`src/rtl/matmul_pkg.sv`:
```
// ----------------------------------------------------------------------------
// matmul_pkg
// Shared definitions for the matrix-multiply UART command sequencer:
//   SYNC_BYTE - command sync byte that starts an operand load
//   state_t   - sequencer states
//   clog2     - ceil(log2(value)), never less than 1, for sizing counters that
//               must stay at least one bit wide
// ----------------------------------------------------------------------------
package matmul_pkg;

    localparam logic [7:0] SYNC_BYTE = 8'hA5;

    typedef enum logic [2:0] {
        IDLE,
        LOAD_A,
        LOAD_B,
        COMPUTE,
        FETCH,
        SEND,
        TX_WAIT
    } state_t;

    function automatic int clog2(input int value);
        int w;
        w = 0;
        while ((1 << w) < value) w++;
        return (w < 1) ? 1 : w;
    endfunction

endpackage

```
`src/rtl/rx_gap_timer.sv`:
```
// ----------------------------------------------------------------------------
// rx_gap_timer
// Counts idle cycles between received bytes. The count returns to zero
// whenever clr is high and otherwise climbs by one per cycle, saturating at
// TIMEOUT so a long silence cannot wrap back to a harmless value.
//   clk    in  system clock
//   rst    in  asynchronous active-high reset
//   clr    in  zero the count this cycle
//   expire out count has reached TIMEOUT
// ----------------------------------------------------------------------------
module rx_gap_timer
    import matmul_pkg::*;
#(
    parameter int TIMEOUT = 1000000
) (
    input  logic clk,
    input  logic rst,
    input  logic clr,
    output logic expire
);

    localparam int CW = clog2(TIMEOUT + 1);

    logic [CW-1:0] cnt;

    // NOTE: registers are written only with non-blocking assignments so every
    // always_ff reads the pre-edge value of its neighbours, with no race.
    always_ff @(posedge clk or posedge rst) begin
        if (rst) begin
            cnt <= '0;
        end else if (clr) begin
            cnt <= '0;
        end else if (cnt != CW'(TIMEOUT)) begin
            cnt <= cnt + CW'(1);
        end
    end

    assign expire = (cnt == CW'(TIMEOUT));

endmodule

```
`src/rtl/matmul_uart_ctrl.sv`:
```
// ----------------------------------------------------------------------------
// matmul_uart_ctrl
// Command sequencer between the UART byte interfaces and the matrix-multiply
// datapath. After a SYNC byte it loads N*N elements of A, then N*N of B, into
// the operand memories, starts the multiplier, and streams every result
// element back out through the transmitter, MSB byte first.
//   clk, rst           clock, asynchronous active-high reset
//   rx_data, rx_valid  received byte and its one-cycle strobe
//   tx_data, tx_start  byte to transmit and its one-cycle launch strobe
//   tx_busy            transmitter busy
//   mem_wdata          operand write data
//   a_we, b_we         operand memory write strobes
//   mem_addr           operand write / result read address, row-major
//   mm_start, mm_done  multiplier start / completion strobes
//   res_data           result memory read data, one cycle after mem_addr
//   busy               high in every state except IDLE
//   err                sticky load-timeout flag, cleared by the next SYNC
// ----------------------------------------------------------------------------
module matmul_uart_ctrl
    import matmul_pkg::*;
#(
    parameter int         N       = 2,
    parameter int         DW      = 8,
    parameter int         RW      = 2 * DW + $clog2(N),
    parameter int         RB      = (RW + 7) / 8,
    parameter int         TIMEOUT = 1000000,
    parameter logic [7:0] SYNC    = SYNC_BYTE,
    localparam int        AW      = clog2(N * N)
) (
    input  logic          clk,
    input  logic          rst,
    input  logic [7:0]    rx_data,
    input  logic          rx_valid,
    output logic [7:0]    tx_data,
    output logic          tx_start,
    input  logic          tx_busy,
    output logic [DW-1:0] mem_wdata,
    output logic          a_we,
    output logic          b_we,
    output logic [AW-1:0] mem_addr,
    output logic          mm_start,
    input  logic          mm_done,
    input  logic [RW-1:0] res_data,
    output logic          busy,
    output logic          err
);

    localparam int            SW   = RB * 8;
    localparam int            BW   = clog2(RB + 1);
    localparam logic [AW-1:0] LAST = AW'(N * N - 1);

    state_t        state;
    logic [AW-1:0] idx;
    logic [SW-1:0] shreg;
    logic [BW-1:0] byte_cnt;
    logic          fetch_ph;   // 0: address presented, 1: res_data valid
    logic          tx_first;   // first TX_WAIT cycle, tx_busy not yet valid
    logic          loading;
    logic          gap_expire;

    assign loading = (state == LOAD_A) || (state == LOAD_B);

    // Operand writes follow the receive strobe in the same cycle, so
    // back-to-back bytes each land without any buffering.
    assign a_we      = (state == LOAD_A) && rx_valid;
    assign b_we      = (state == LOAD_B) && rx_valid;
    assign mem_wdata = loading ? rx_data[DW-1:0] : '0;
    assign mem_addr  = idx;
    assign busy      = (state != IDLE);

    // Held clear outside the load states, so entering LOAD_A starts from zero.
    rx_gap_timer #(
        .TIMEOUT (TIMEOUT)
    ) u_gap_timer (
        .clk    (clk),
        .rst    (rst),
        .clr    (rx_valid || !loading),
        .expire (gap_expire)
    );

    always_ff @(posedge clk or posedge rst) begin
        if (rst) begin
            state    <= IDLE;
            idx      <= '0;
            shreg    <= '0;
            byte_cnt <= '0;
            fetch_ph <= 1'b0;
            tx_first <= 1'b0;
            tx_data  <= '0;
            tx_start <= 1'b0;
            mm_start <= 1'b0;
            err      <= 1'b0;
        end else begin
            tx_start <= 1'b0;
            mm_start <= 1'b0;

            case (state)
                IDLE: begin
                    if (rx_valid && rx_data == SYNC) begin
                        err   <= 1'b0;
                        idx   <= '0;
                        state <= LOAD_A;
                    end
                end

                LOAD_A, LOAD_B: begin
                    // A byte arriving on the expiry cycle is still accepted.
                    if (rx_valid) begin
                        if (idx == LAST) begin
                            idx <= '0;
                            if (state == LOAD_A) begin
                                state <= LOAD_B;
                            end else begin
                                mm_start <= 1'b1;
                                state    <= COMPUTE;
                            end
                        end else begin
                            idx <= idx + AW'(1);
                        end
                    end else if (gap_expire) begin
                        err   <= 1'b1;
                        state <= IDLE;
                    end
                end

                COMPUTE: begin
                    if (mm_done) begin
                        idx      <= '0;
                        fetch_ph <= 1'b0;
                        state    <= FETCH;
                    end
                end

                FETCH: begin
                    if (!fetch_ph) begin
                        fetch_ph <= 1'b1;
                    end else begin
                        shreg    <= SW'(res_data);
                        byte_cnt <= BW'(RB);
                        state    <= SEND;
                    end
                end

                SEND: begin
                    if (!tx_busy) begin
                        tx_data  <= shreg[SW-1 -: 8];
                        tx_start <= 1'b1;
                        shreg    <= shreg << 8;
                        byte_cnt <= byte_cnt - BW'(1);
                        tx_first <= 1'b1;
                        state    <= TX_WAIT;
                    end
                end

                TX_WAIT: begin
                    if (tx_first) begin
                        tx_first <= 1'b0;
                    end else if (!tx_busy) begin
                        if (byte_cnt != '0) begin
                            state <= SEND;
                        end else if (idx != LAST) begin
                            idx      <= idx + AW'(1);
                            fetch_ph <= 1'b0;
                            state    <= FETCH;
                        end else begin
                            state <= IDLE;
                        end
                    end
                end

                default: state <= IDLE;
            endcase
        end
    end

endmodule

```
`config.mk`:
```
export PLATFORM = ihp-sg13g2
export DESIGN_NAME = matmul_uart_ctrl
export DESIGN_NICKNAME = d
export VERILOG_FILES = /design/src/rtl/matmul_pkg.sv /design/src/rtl/rx_gap_timer.sv /design/src/rtl/matmul_uart_ctrl.sv
export SDC_FILE = /design/constraint.sdc
export NUM_CORES = 1
export LEC_CHECK = 0
export ABC_AREA = 1
export BUFFER_PORTS_ARGS = -buffer_cell sg13g2_buf_2
export CAP_MARGIN = 40
export CELL_PAD_IN_SITES_DETAIL_PLACEMENT = 0
export CELL_PAD_IN_SITES_GLOBAL_PLACEMENT = 1
export CORE_MARGIN = 22
export CORE_UTILIZATION = 30
export CTS_CLUSTER_DIAMETER = 100
export DETAILED_ROUTE_END_ITERATION = 10
export MAX_ROUTING_LAYER = Metal4
export PLACE_DENSITY = 0.64
export SYNTH_ARGS = -nofsm -noshare
export SYNTH_HDL_FRONTEND = slang
export SYNTH_SLANG_ARGS = --single-unit
```
`constraint.sdc`:
```
create_clock -name clk -period 2.1 [get_ports clk]
set_clock_uncertainty 0.1 [all_clocks]
set_input_delay 0.21 -clock clk [delete_from_list [all_inputs] [get_ports clk]]
set_output_delay 0.21 -clock clk [all_outputs]
set_load 0.01 [all_outputs]
```
After elaboration in Yosys (flattened, before gate mapping)
Cells that the tools add are included.
{"block": "word_totals", "latchBits": 0, "inputBits": 30, "romBits": 0, "elab_cells": 111, "reg_bits": 64, "ramBits": 0, "n_memories": 0}
{"block": "classes", "multipliers": 0, "muxes": 49, "n_eq_ne": 24, "shift": 0, "bitwise": 1, "div_mod_pow": 0, "order_cmp": 0, "add_sub_neg": 3, "n_reduce_logical": 23}
{"op": "24-bit two-way mux", "n": 2}
{"op": "24-bit one-hot mux with 2 select lines", "n": 1}
{"op": "20-bit two-way mux", "n": 2}
{"op": "3-bit two-way mux", "n": 11}
{"op": "2-bit inequality test, second input constant", "n": 12}
{"op": "20-bit by 1-bit adder with 20-bit output, second input constant", "n": 1}
{"op": "20-bit equality test, second input constant", "n": 1}
{"op": "2-bit two-way mux", "n": 10}
{"op": "20-bit inequality test, second input constant", "n": 1}
{"op": "3-bit one-hot mux with 6 select lines", "n": 1}
{"op": "1-bit two-way mux", "n": 16}
{"op": "8-bit AND reduction", "n": 2}
{"op": "2-bit nonzero test", "n": 5}
{"op": "3-bit equality test, second input constant", "n": 3}
{"op": "8-bit equality test, second input constant", "n": 1}
{"op": "8-bit two-way mux", "n": 1}
{"op": "2-bit one-hot mux with 4 select lines", "n": 1}
{"op": "3-bit by 2-bit equality test with 1-bit output, second input constant", "n": 2}
{"op": "3-bit inequality test, second input constant", "n": 2}
{"op": "6-bit AND reduction", "n": 1}
{"op": "3-bit nonzero test", "n": 2}
{"op": "1-bit one-hot mux with 2 select lines", "n": 2}
{"op": "2-bit one-hot mux with 2 select lines", "n": 1}
{"op": "2-bit AND reduction", "n": 2}
{"op": "other kinds (14)", "n": 17}

Logic depth before layout (Yosys ltp)
Gate-level depths: netlist of the first run.
{"block": "logic_depth", "word_depth": 6, "ltp_mapped": 10, "mapped_depth_nobuf": 10}

By module
From an unflattened synthesis of the first run, not the netlist that was laid out.
{"block": "hier_totals", "cells_unflattened": 370, "area_unflattened_um2": 5720.8}
{"mod": "matmul_uart_ctrl", "n_inst": 1, "seq_area_each_um2": 2155.5, "cells_per_inst": 260, "area_per_inst_um2": 4004.3}
{"mod": "rx_gap_timer", "n_inst": 1, "seq_area_each_um2": 979.8, "cells_per_inst": 110, "area_per_inst_um2": 1716.4}

Worst setup path after synthesis of the first run
Ideal clock, no wire load.
{"block": "synth_path", "kind": "flip-flop to flip-flop", "from": "reg u_gap_timer.cnt[0]", "to": "reg u_gap_timer.cnt[19]", "period_less_slack_ns": 1.170, "setup_slack_ns": 0.930, "arrival_time_ns": 0.951, "stages_incl_launch_ff": 8, "n_path_buf": 0, "path_cell_list": "dfrbpq_1 > nand2_2 > nor2b_2 > nand3_1 > nor3_2 > nand3_1 > nand2b_2 > nor2b_2"}
{"block": "synth_via", "elab_chain_cells": 3}
{"element": "start, declared", "line": "rx_gap_timer.sv:24", "source": "logic [CW-1:0] cnt;"}
{"element": "start signal, assigned", "line": "rx_gap_timer.sv:34", "source": "cnt <= cnt + CW'(1);"}
{"element": "20-bit by 1-bit adder with 20-bit output", "line": "rx_gap_timer.sv:34"}
{"element": "20-bit two-way mux", "line": "rx_gap_timer.sv:33", "source": "end else if (cnt != CW'(TIMEOUT)) begin"}
{"element": "20-bit two-way mux", "line": "rx_gap_timer.sv:31", "source": "end else if (clr) begin"}
Parallel ways exist; a longest one is shown, timed or not. The select of a mux whose other input is x is not followed.
A chain may end at the register's enable or synchronous reset.

Worst setup path in the final report of the first run
{"block": "layout_path", "from": "reg state[2]", "to": "reg shreg[9]"}
{"block": "layout_via", "elab_chain_cells": 3}
{"element": "start, declared", "line": "matmul_uart_ctrl.sv:52", "source": "state_t state;"}
{"element": "start signal, assigned", "line": "matmul_uart_ctrl.sv:83", "source": "state <= IDLE;"}
{"element": "start signal, assigned", "line": "matmul_uart_ctrl.sv:102", "source": "state <= LOAD_A;"}
{"element": "start signal, assigned", "line": "matmul_uart_ctrl.sv:112", "source": "state <= LOAD_B;"}
{"element": "3-bit equality test", "line": "matmul_uart_ctrl.sv:97", "source": "case (state)"}
{"element": "2-bit inequality test (no source line) / 2-bit nonzero test (equally long branches)"}
{"element": "3-bit AND reduction (no source line)"}
{"element": "end signal, assigned", "line": "matmul_uart_ctrl.sv:138", "source": "shreg <= SW'(res_data);"}
{"element": "end signal, assigned", "line": "matmul_uart_ctrl.sv:148", "source": "shreg <= shreg << 8;"}
{"element": "end, declared", "line": "matmul_uart_ctrl.sv:54", "source": "logic [SW-1:0] shreg;"}
Parallel ways exist; a longest one is shown, timed or not.

==> flow_summary.json, run 1 <==
{
  "violations": "max-fanout violations",
  "worst_pin_slew_ps": 520,
  "synth_top_cell_area_share": 0.554,
  "finalHoldViolCount": 0,
  "drive_above_1_share": 0.187,
  "postCtsSetupBuffers": 0,
  "hold_class": "in -> reg",
  "htreeDepth": 4,
  "setup_viol": 0,
  "antenna_found_initial": 0,
  "holdBufCountCts": 8,
  "cts_buffers": 17,
  "port_buffers": 53,
  "slew_headroom": 0.793,
  "fin_crit_ps": 1630,
  "seqPwrFrac": 0.560,
  "vias": 2571,
  "hpwl_um": 7900,
  "wirelength_um": 9970,
  "grt_setup_unrepaired": "no",
  "finalSetupTns_ps": 0,
  "final_cells": 471,
  "die_h_um": 181,
  "fp.dieW_um": 181,
  "grt_pass1_wl_um": 16200,
  "p_per_area_nw_per_um2": 596,
  "grt-ovfl-total": 0,
  "place.gp.congestion": 0.639,
  "dieArea_um2": 32900,
  "synthCells": 376,
  "status": "finished with violations",
  "post-route-util": 0.364,
  "drt_iter0_drc": 72,
  "yosysSeqAreaShare": 0.554,
  "cp.arrival_ps": 1730,
  "yosys_warnings": 1,
  "synth_cell_types": 26,
  "ios": 54,
  "root_buffer": "buf_4",
  "criticalPathCategory": "reg -> reg",
  "p_comb_frac": 0.218,
  "p_total_w": 0.00404,
  "synth.avg_cell_area_um2": 15.0,
  "place_inst": 446,
  "mappedNetlistArea_um2": 5660,
  "cp_slowest_stage_delay_ps": 360,
  "fin_crit_sh": 0.775,
  "cts_tree": "built",
  "antennaDiodeCount": 0,
  "peakVddDrop_v": 0.00740,
  "cts_buffer_depth": 2,
  "switching_share": 0.236,
  "cp-start-kind": "flop",
  "design.core.area_um2": 18600,
  "wl_per_cell_um": 21.2,
  "cp.required_ps": 2200,
  "dr.pass1.iters": 4,
  "timing.final.max_slew_violations": 0,
  "grt_usage": 0.0598,
  "drcViolationCount": 0,
  "crit_path_frequent_cell": "buf_1",
  "clock_sinks": 64,
  "syn2layout_area_growth_pct": 19.8,
  "hold_slack_ps": 38.7,
  "clkPwrFrac": 0.221,
  "crit_chain": "inv_2 > nor3_1 > a22oi_1 > and2_1 > buf_1 > buf_1 > nor2_1 > a21oi_1",
  "rows": 36,
  "nWellTaps": 0,
  "clock_latency_ps": 330,
  "drv_fanout": 1,
  "start_util": 0.304,
  "internal_power_w": 0.00308,
  "clk_pin_slew_ps": 30,
  "fmax_mhz": 615,
  "cts_resized": 0,
  "endpoint_kind": "flop",
  "crit_family": "simple AND/OR/NAND/NOR gates",
  "grt_pass1_vias": 2804,
  "ant_nets": 0,
  "max_cap_viol_count": 0,
  "synthTopCellsByArea": "dfrbpq_1 (55%), nand2_1 (7.7%), nor2_1 (7.3%), inv_1 (5.1%), a21oi_1 (4.5%)",
  "power_switching_w": 0.000954,
  "vias_per_cell": 5.46,
  "crit_buf_inv": 3,
  "synth_top_cell_by_area": "dfrbpq_1",
  "nets": 503,
  "p_leak_nw": 768,
  "critical_path_peak_fanout": 8,
  "synth-seq-cells": 64,
  "slowest_stage": "nor3_1",
  "grt_max_degree": 17,
  "syn-num-nets": 406
}
[tightest hold or removal path: stages]
cell and delay [ps]:
buf_2 70, nor2_2 60, inv_1 50, o21ai_1 40
[power groups by stage]
| stage | Clock (W) | Combinational, W | Sequential (W) |
|---|---|---|---|
| floorplan | 0 | 0.000561 | 0.00228 |
| global placement | 0 | 0.000885 | 0.00229 |
| detailed placement | 0 | 0.000884 | 0.00228 |
| CTS | 0.000917 | 0.000900 | 0.00227 |
| global route | 0.000962 | 0.00101 | 0.00229 |
| finish | 0.000893 | 0.000881 | 0.00226 |
[state kept, by name (all words and copies together), names as in the netlist]
register         count
byte_cnt             2
err                  1
fetch_ph             1
mem_addr             2
mm_start             1
shreg               24
state                3
tx_data              8
tx_first             1
tx_start             1
u_gap_timer.cnt     20
[metrics by stage]
step | setup slack (ps) | instance area [um2]
finish | 473 | 6770
CTS | 451 | 6770
global placement | 551 | 6250
floorplan | 461 | 5660
global route | 277 | 6770
detailed placement | 470 | 6250
[cell usage after synthesis, drive strengths merged]
master   n
mux2     1
xnor2    1
a21oi   28
a22oi    3
nor4     1
nor2b   11
nand3b   2
dfrbpq  64
inv     57
a21o     7
nor3    19
nand2b   7
nand4    3
nor2    61
buf      9
nand2   63
nand3   11
and2     2
o21ai   26
[cells in the final DEF (no fill, tap or decap), types with 3 or more instances in the layout]
cell	count
dfrbpq_1	64
inv_2	4
nor2b_1	9
nand3_1	11
nor2_2	4
inv_1	53
dlygate4sd3_1	8
nor3_1	17
nand2b_2	3
nand2_1	60
a21o_1	7
buf_1	26
o21ai_1	26
nand2b_1	4
nand2_2	3
nand4_1	3
a22oi_1	3
nor2_1	57
a21oi_1	28
buf_8	16
buf_2	53
[metal layers]
| layer | routed length, um | global-route usage |
|---|---|---|
| Metal5 | 0 | - |
| Metal4 | 9 | 0 |
| Metal3 | 4430 | 0.0721 |
| Metal2 | 5530 | 0.103 |
[path summary, 6_finish.rpt]
kind | startpoint | end | slack [ps] | depth (start not counted)
max | state[2] | shreg[9] | 470 | 8
min | tx_busy | tx_first | 40 | 4
max reg2reg | state[2] | shreg[9] | 470 | 8
min reg2reg | u_gap_timer.cnt[0] | u_gap_timer.cnt[0] | 180 | 1
max in group asynchronous | rst | shreg[7] | 1330 | 4
min in group asynchronous | rst | u_gap_timer.cnt[2] | 210 | 3
[area by class of cell]
type,instances,area [um2]
clock buffer,17,392
fill,1226,11800
inverter,57,318
multi-input combinational,246,2130
sequential,64,3140
timing repair buffer,87,800
[cell families after synthesis]
logic type,synth area share
flops,0.554
xor+xnor,0.00257
simple gates,0.263
compound gates,0.108
mux,0.00321
buf+inv,0.0693
Power figures use the tool's default switching activity.
==> inputs of run 2 (changes only) <==
clock period = 1.7 ns   (was 2.1 ns; I/O delays follow)
==> run 2 against run 1 <==
Effect of this change: final cell count rose by 0.64%; largest power group unchanged; register-to-register slack got worse by 250 ps; the run still ends with max-fanout violations unresolved; total power rose by 24%; count of clock-buffer cells in the layout did not move; first-iteration DRC count rose by 43%; hold slack got worse by 34 ps; wire length rose by 4.0%.
==> flow_summary.json, run 2 (synthesis gave the netlist of run 1 again) <==
{
  "status": "finished with violations",
  "p_leak_nw": 765,
  "cts_resized": 0,
  "hpwl_um": 7950,
  "worst_pin_slew_ps": 255,
  "max_cap_viol_count": 0,
  "postCtsSetupBuffers": 0,
  "violations": "max-fanout violations",
  "slew_headroom": 0.898,
  "grt_usage": 0.0624,
  "port_buffers": 53,
  "drv_fanout": 1,
  "cts_buffer_depth": 2,
  "finalSetupTns_ps": 0,
  "ios": 54,
  "peakVddDrop_v": 0.00694,
  "crit_buf_inv": 4,
  "fp.dieW_um": 181,
  "rows": 36,
  "grt_pass1_vias": 2741,
  "drcViolationCount": 0,
  "cp.arrival_ps": 1230,
  "clock_latency_ps": 330,
  "hold_class": "in -> reg",
  "mostFrequentLayoutCell": "dfrbpq_1",
  "crit_family": "buffers and inverters",
  "drive_above_1_share": 0.198,
  "grt_util_metal2": 0.111,
  "clk_pin_slew_ps": 30,
  "finalHoldViolCount": 0,
  "p_per_area_nw_per_um2": 732,
  "critical_path_peak_fanout": 8,
  "clkPwrFrac": 0.225,
  "top_register": "shreg",
  "largest_register_ffs": 24,
  "cp.required_ps": 1430,
  "switching_share": 0.239,
  "cts_buffers": 17,
  "clock_sinks": 64,
  "setup_viol": 0,
  "grt_busiest_layer": "Metal2",
  "power_switching_w": 0.00120,
  "antenna_found_initial": 0,
  "wl_metal2_um": 5780,
  "place.gp.congestion": 0.626,
  "design.core.area_um2": 18600,
  "metal3_length_um": 4540,
  "cts_tree": "built",
  "grt_max_degree": 17,
  "nets": 506,
  "endpoint_kind": "output pin",
  "gr-usage-metal4": 0,
  "slowest_stage": "dfrbpq_1",
  "wl_per_cell_um": 21.9,
  "dieArea_um2": 32900,
  "internal_power_w": 0.00381,
  "grt-ovfl-total": 0,
  "seqPwrFrac": 0.557,
  "cp_slowest_stage_delay_ps": 230,
  "wirelength_um": 10400,
  "die_h_um": 181,
  "root_buffer": "buf_4",
  "post-route-util": 0.367,
  "vias_per_cell": 5.37,
  "nWellTaps": 0,
  "fin_crit_sh": 0.885,
  "dr.pass1.iters": 4,
  "layout_common_cells": "dfrbpq_1 (64), nand2_1 (60), buf_2 (58)",
  "vias": 2545,
  "drt_iter0_drc": 103,
  "timing.final.max_slew_violations": 0,
  "crit_path_frequent_cell": "inv_2",
  "wl_metal4_um": 41,
  "criticalPathCategory": "reg -> out",
  "grt_setup_unrepaired": "no",
  "cp-start-kind": "flop",
  "fin_crit_ps": 1500,
  "gr-usage-metal3": 0.0729,
  "reg.largest.list": "shreg: 24 flops, u_gap_timer.cnt: 20 flops, tx_data: 8 flops",
  "syn2layout_area_growth_pct": 20.9,
  "antennaDiodeCount": 0,
  "crit_chain": "inv_2 > nand3_1 > o21ai_1 > inv_2 > buf_1 > nor2b_1 > buf_2",
  "htreeDepth": 4,
  "p_comb_frac": 0.218,
  "fmax_mhz": 665,
  "start_util": 0.304,
  "ant_nets": 0,
  "grt_pass1_wl_um": 16700
}
## run 2: cell types whose count changed in the layout (fill, tap and decap cells not counted)
cell | previous run | this run
buf_1 | 26 | 20
dlygate4sd3_1 | 8 | 11
buf_2 | 53 | 58
buf_4 | 1 | 2
## run 2: worst reg2reg max path, stage by stage (launching register included)
cell	delay, ps
dfrbpq_1	250
inv_2	100
nor3_1	180
buf_1	170
buf_1	140
buf_1	170
nor2_1	60
a21oi_1	70
nand2_1	60
o21ai_1	50
## run 2: final timing paths
| check | from | end | slack, ps | depth (start not counted) |
|---|---|---|---|---|
| setup / recovery | state[2] | mem_wdata[0] | 200 | 7 |
| hold reg to reg | u_gap_timer.cnt[0] | u_gap_timer.cnt[0] | 180 | 1 |
| hold / removal | rx_valid | u_gap_timer.cnt[18] | 5 | 4 |
| min in group asynchronous | rst | u_gap_timer.cnt[6] | 80 | 2 |
| setup reg to reg | state[2] | shreg[16] | 220 | 9 |
| max in group asynchronous | rst | shreg[10] | 1040 | 4 |
## run 2: what timing repair did
item	in CTS	in global routing
endpoints found under the setup margin	0	0
hold endpoints to repair	11	0
hold buffers	11	0
## run 2: power by group through the flow
stage | combinational, W | clock, W | sequential, W
2_1_floorplan | 0.000693 | 0 | 0.00281
3_3_place_gp | 0.00109 | 0 | 0.00281
3_5_place_dp | 0.00109 | 0 | 0.00282
4_1_cts | 0.00112 | 0.00116 | 0.00280
5_1_grt | 0.00126 | 0.00122 | 0.00282
6_report | 0.00109 | 0.00113 | 0.00279
## run 2: through the flow
stage | area [um2] | setup WS [ps] | power, W | cells | hold slack (ps)
after global placement | 6270 | 271 | 0.00390 | 446 | 172
final | 6840 | 196 | 0.00501 | 474 | 5.17
after global routing | 6840 | 68.7 | 0.00531 | 474 | 3.40
after CTS | 6840 | 161 | 0.00507 | 474 | 1.49
after floorplan | 5660 | 101 | 0.00351 | 376 | 156
after detailed placement | 6270 | 228 | 0.00391 | 446 | 173
## run 2: per-layer routing
metal   part of all wire  up-vias
Metal4            0.0040        0
Metal5                 0        -
Metal2              0.56     1085
Metal3              0.44       12
Metal1                 -     1448
## run 2: layout make-up
cell class / count / area, um2
multi-input cells: 246 / 2130
flip-flops and latches: 64 / 3140
inverters: 57 / 318
repair buffers: 90 / 865
clock buffers: 17 / 392
fillers: 1218 / 11800
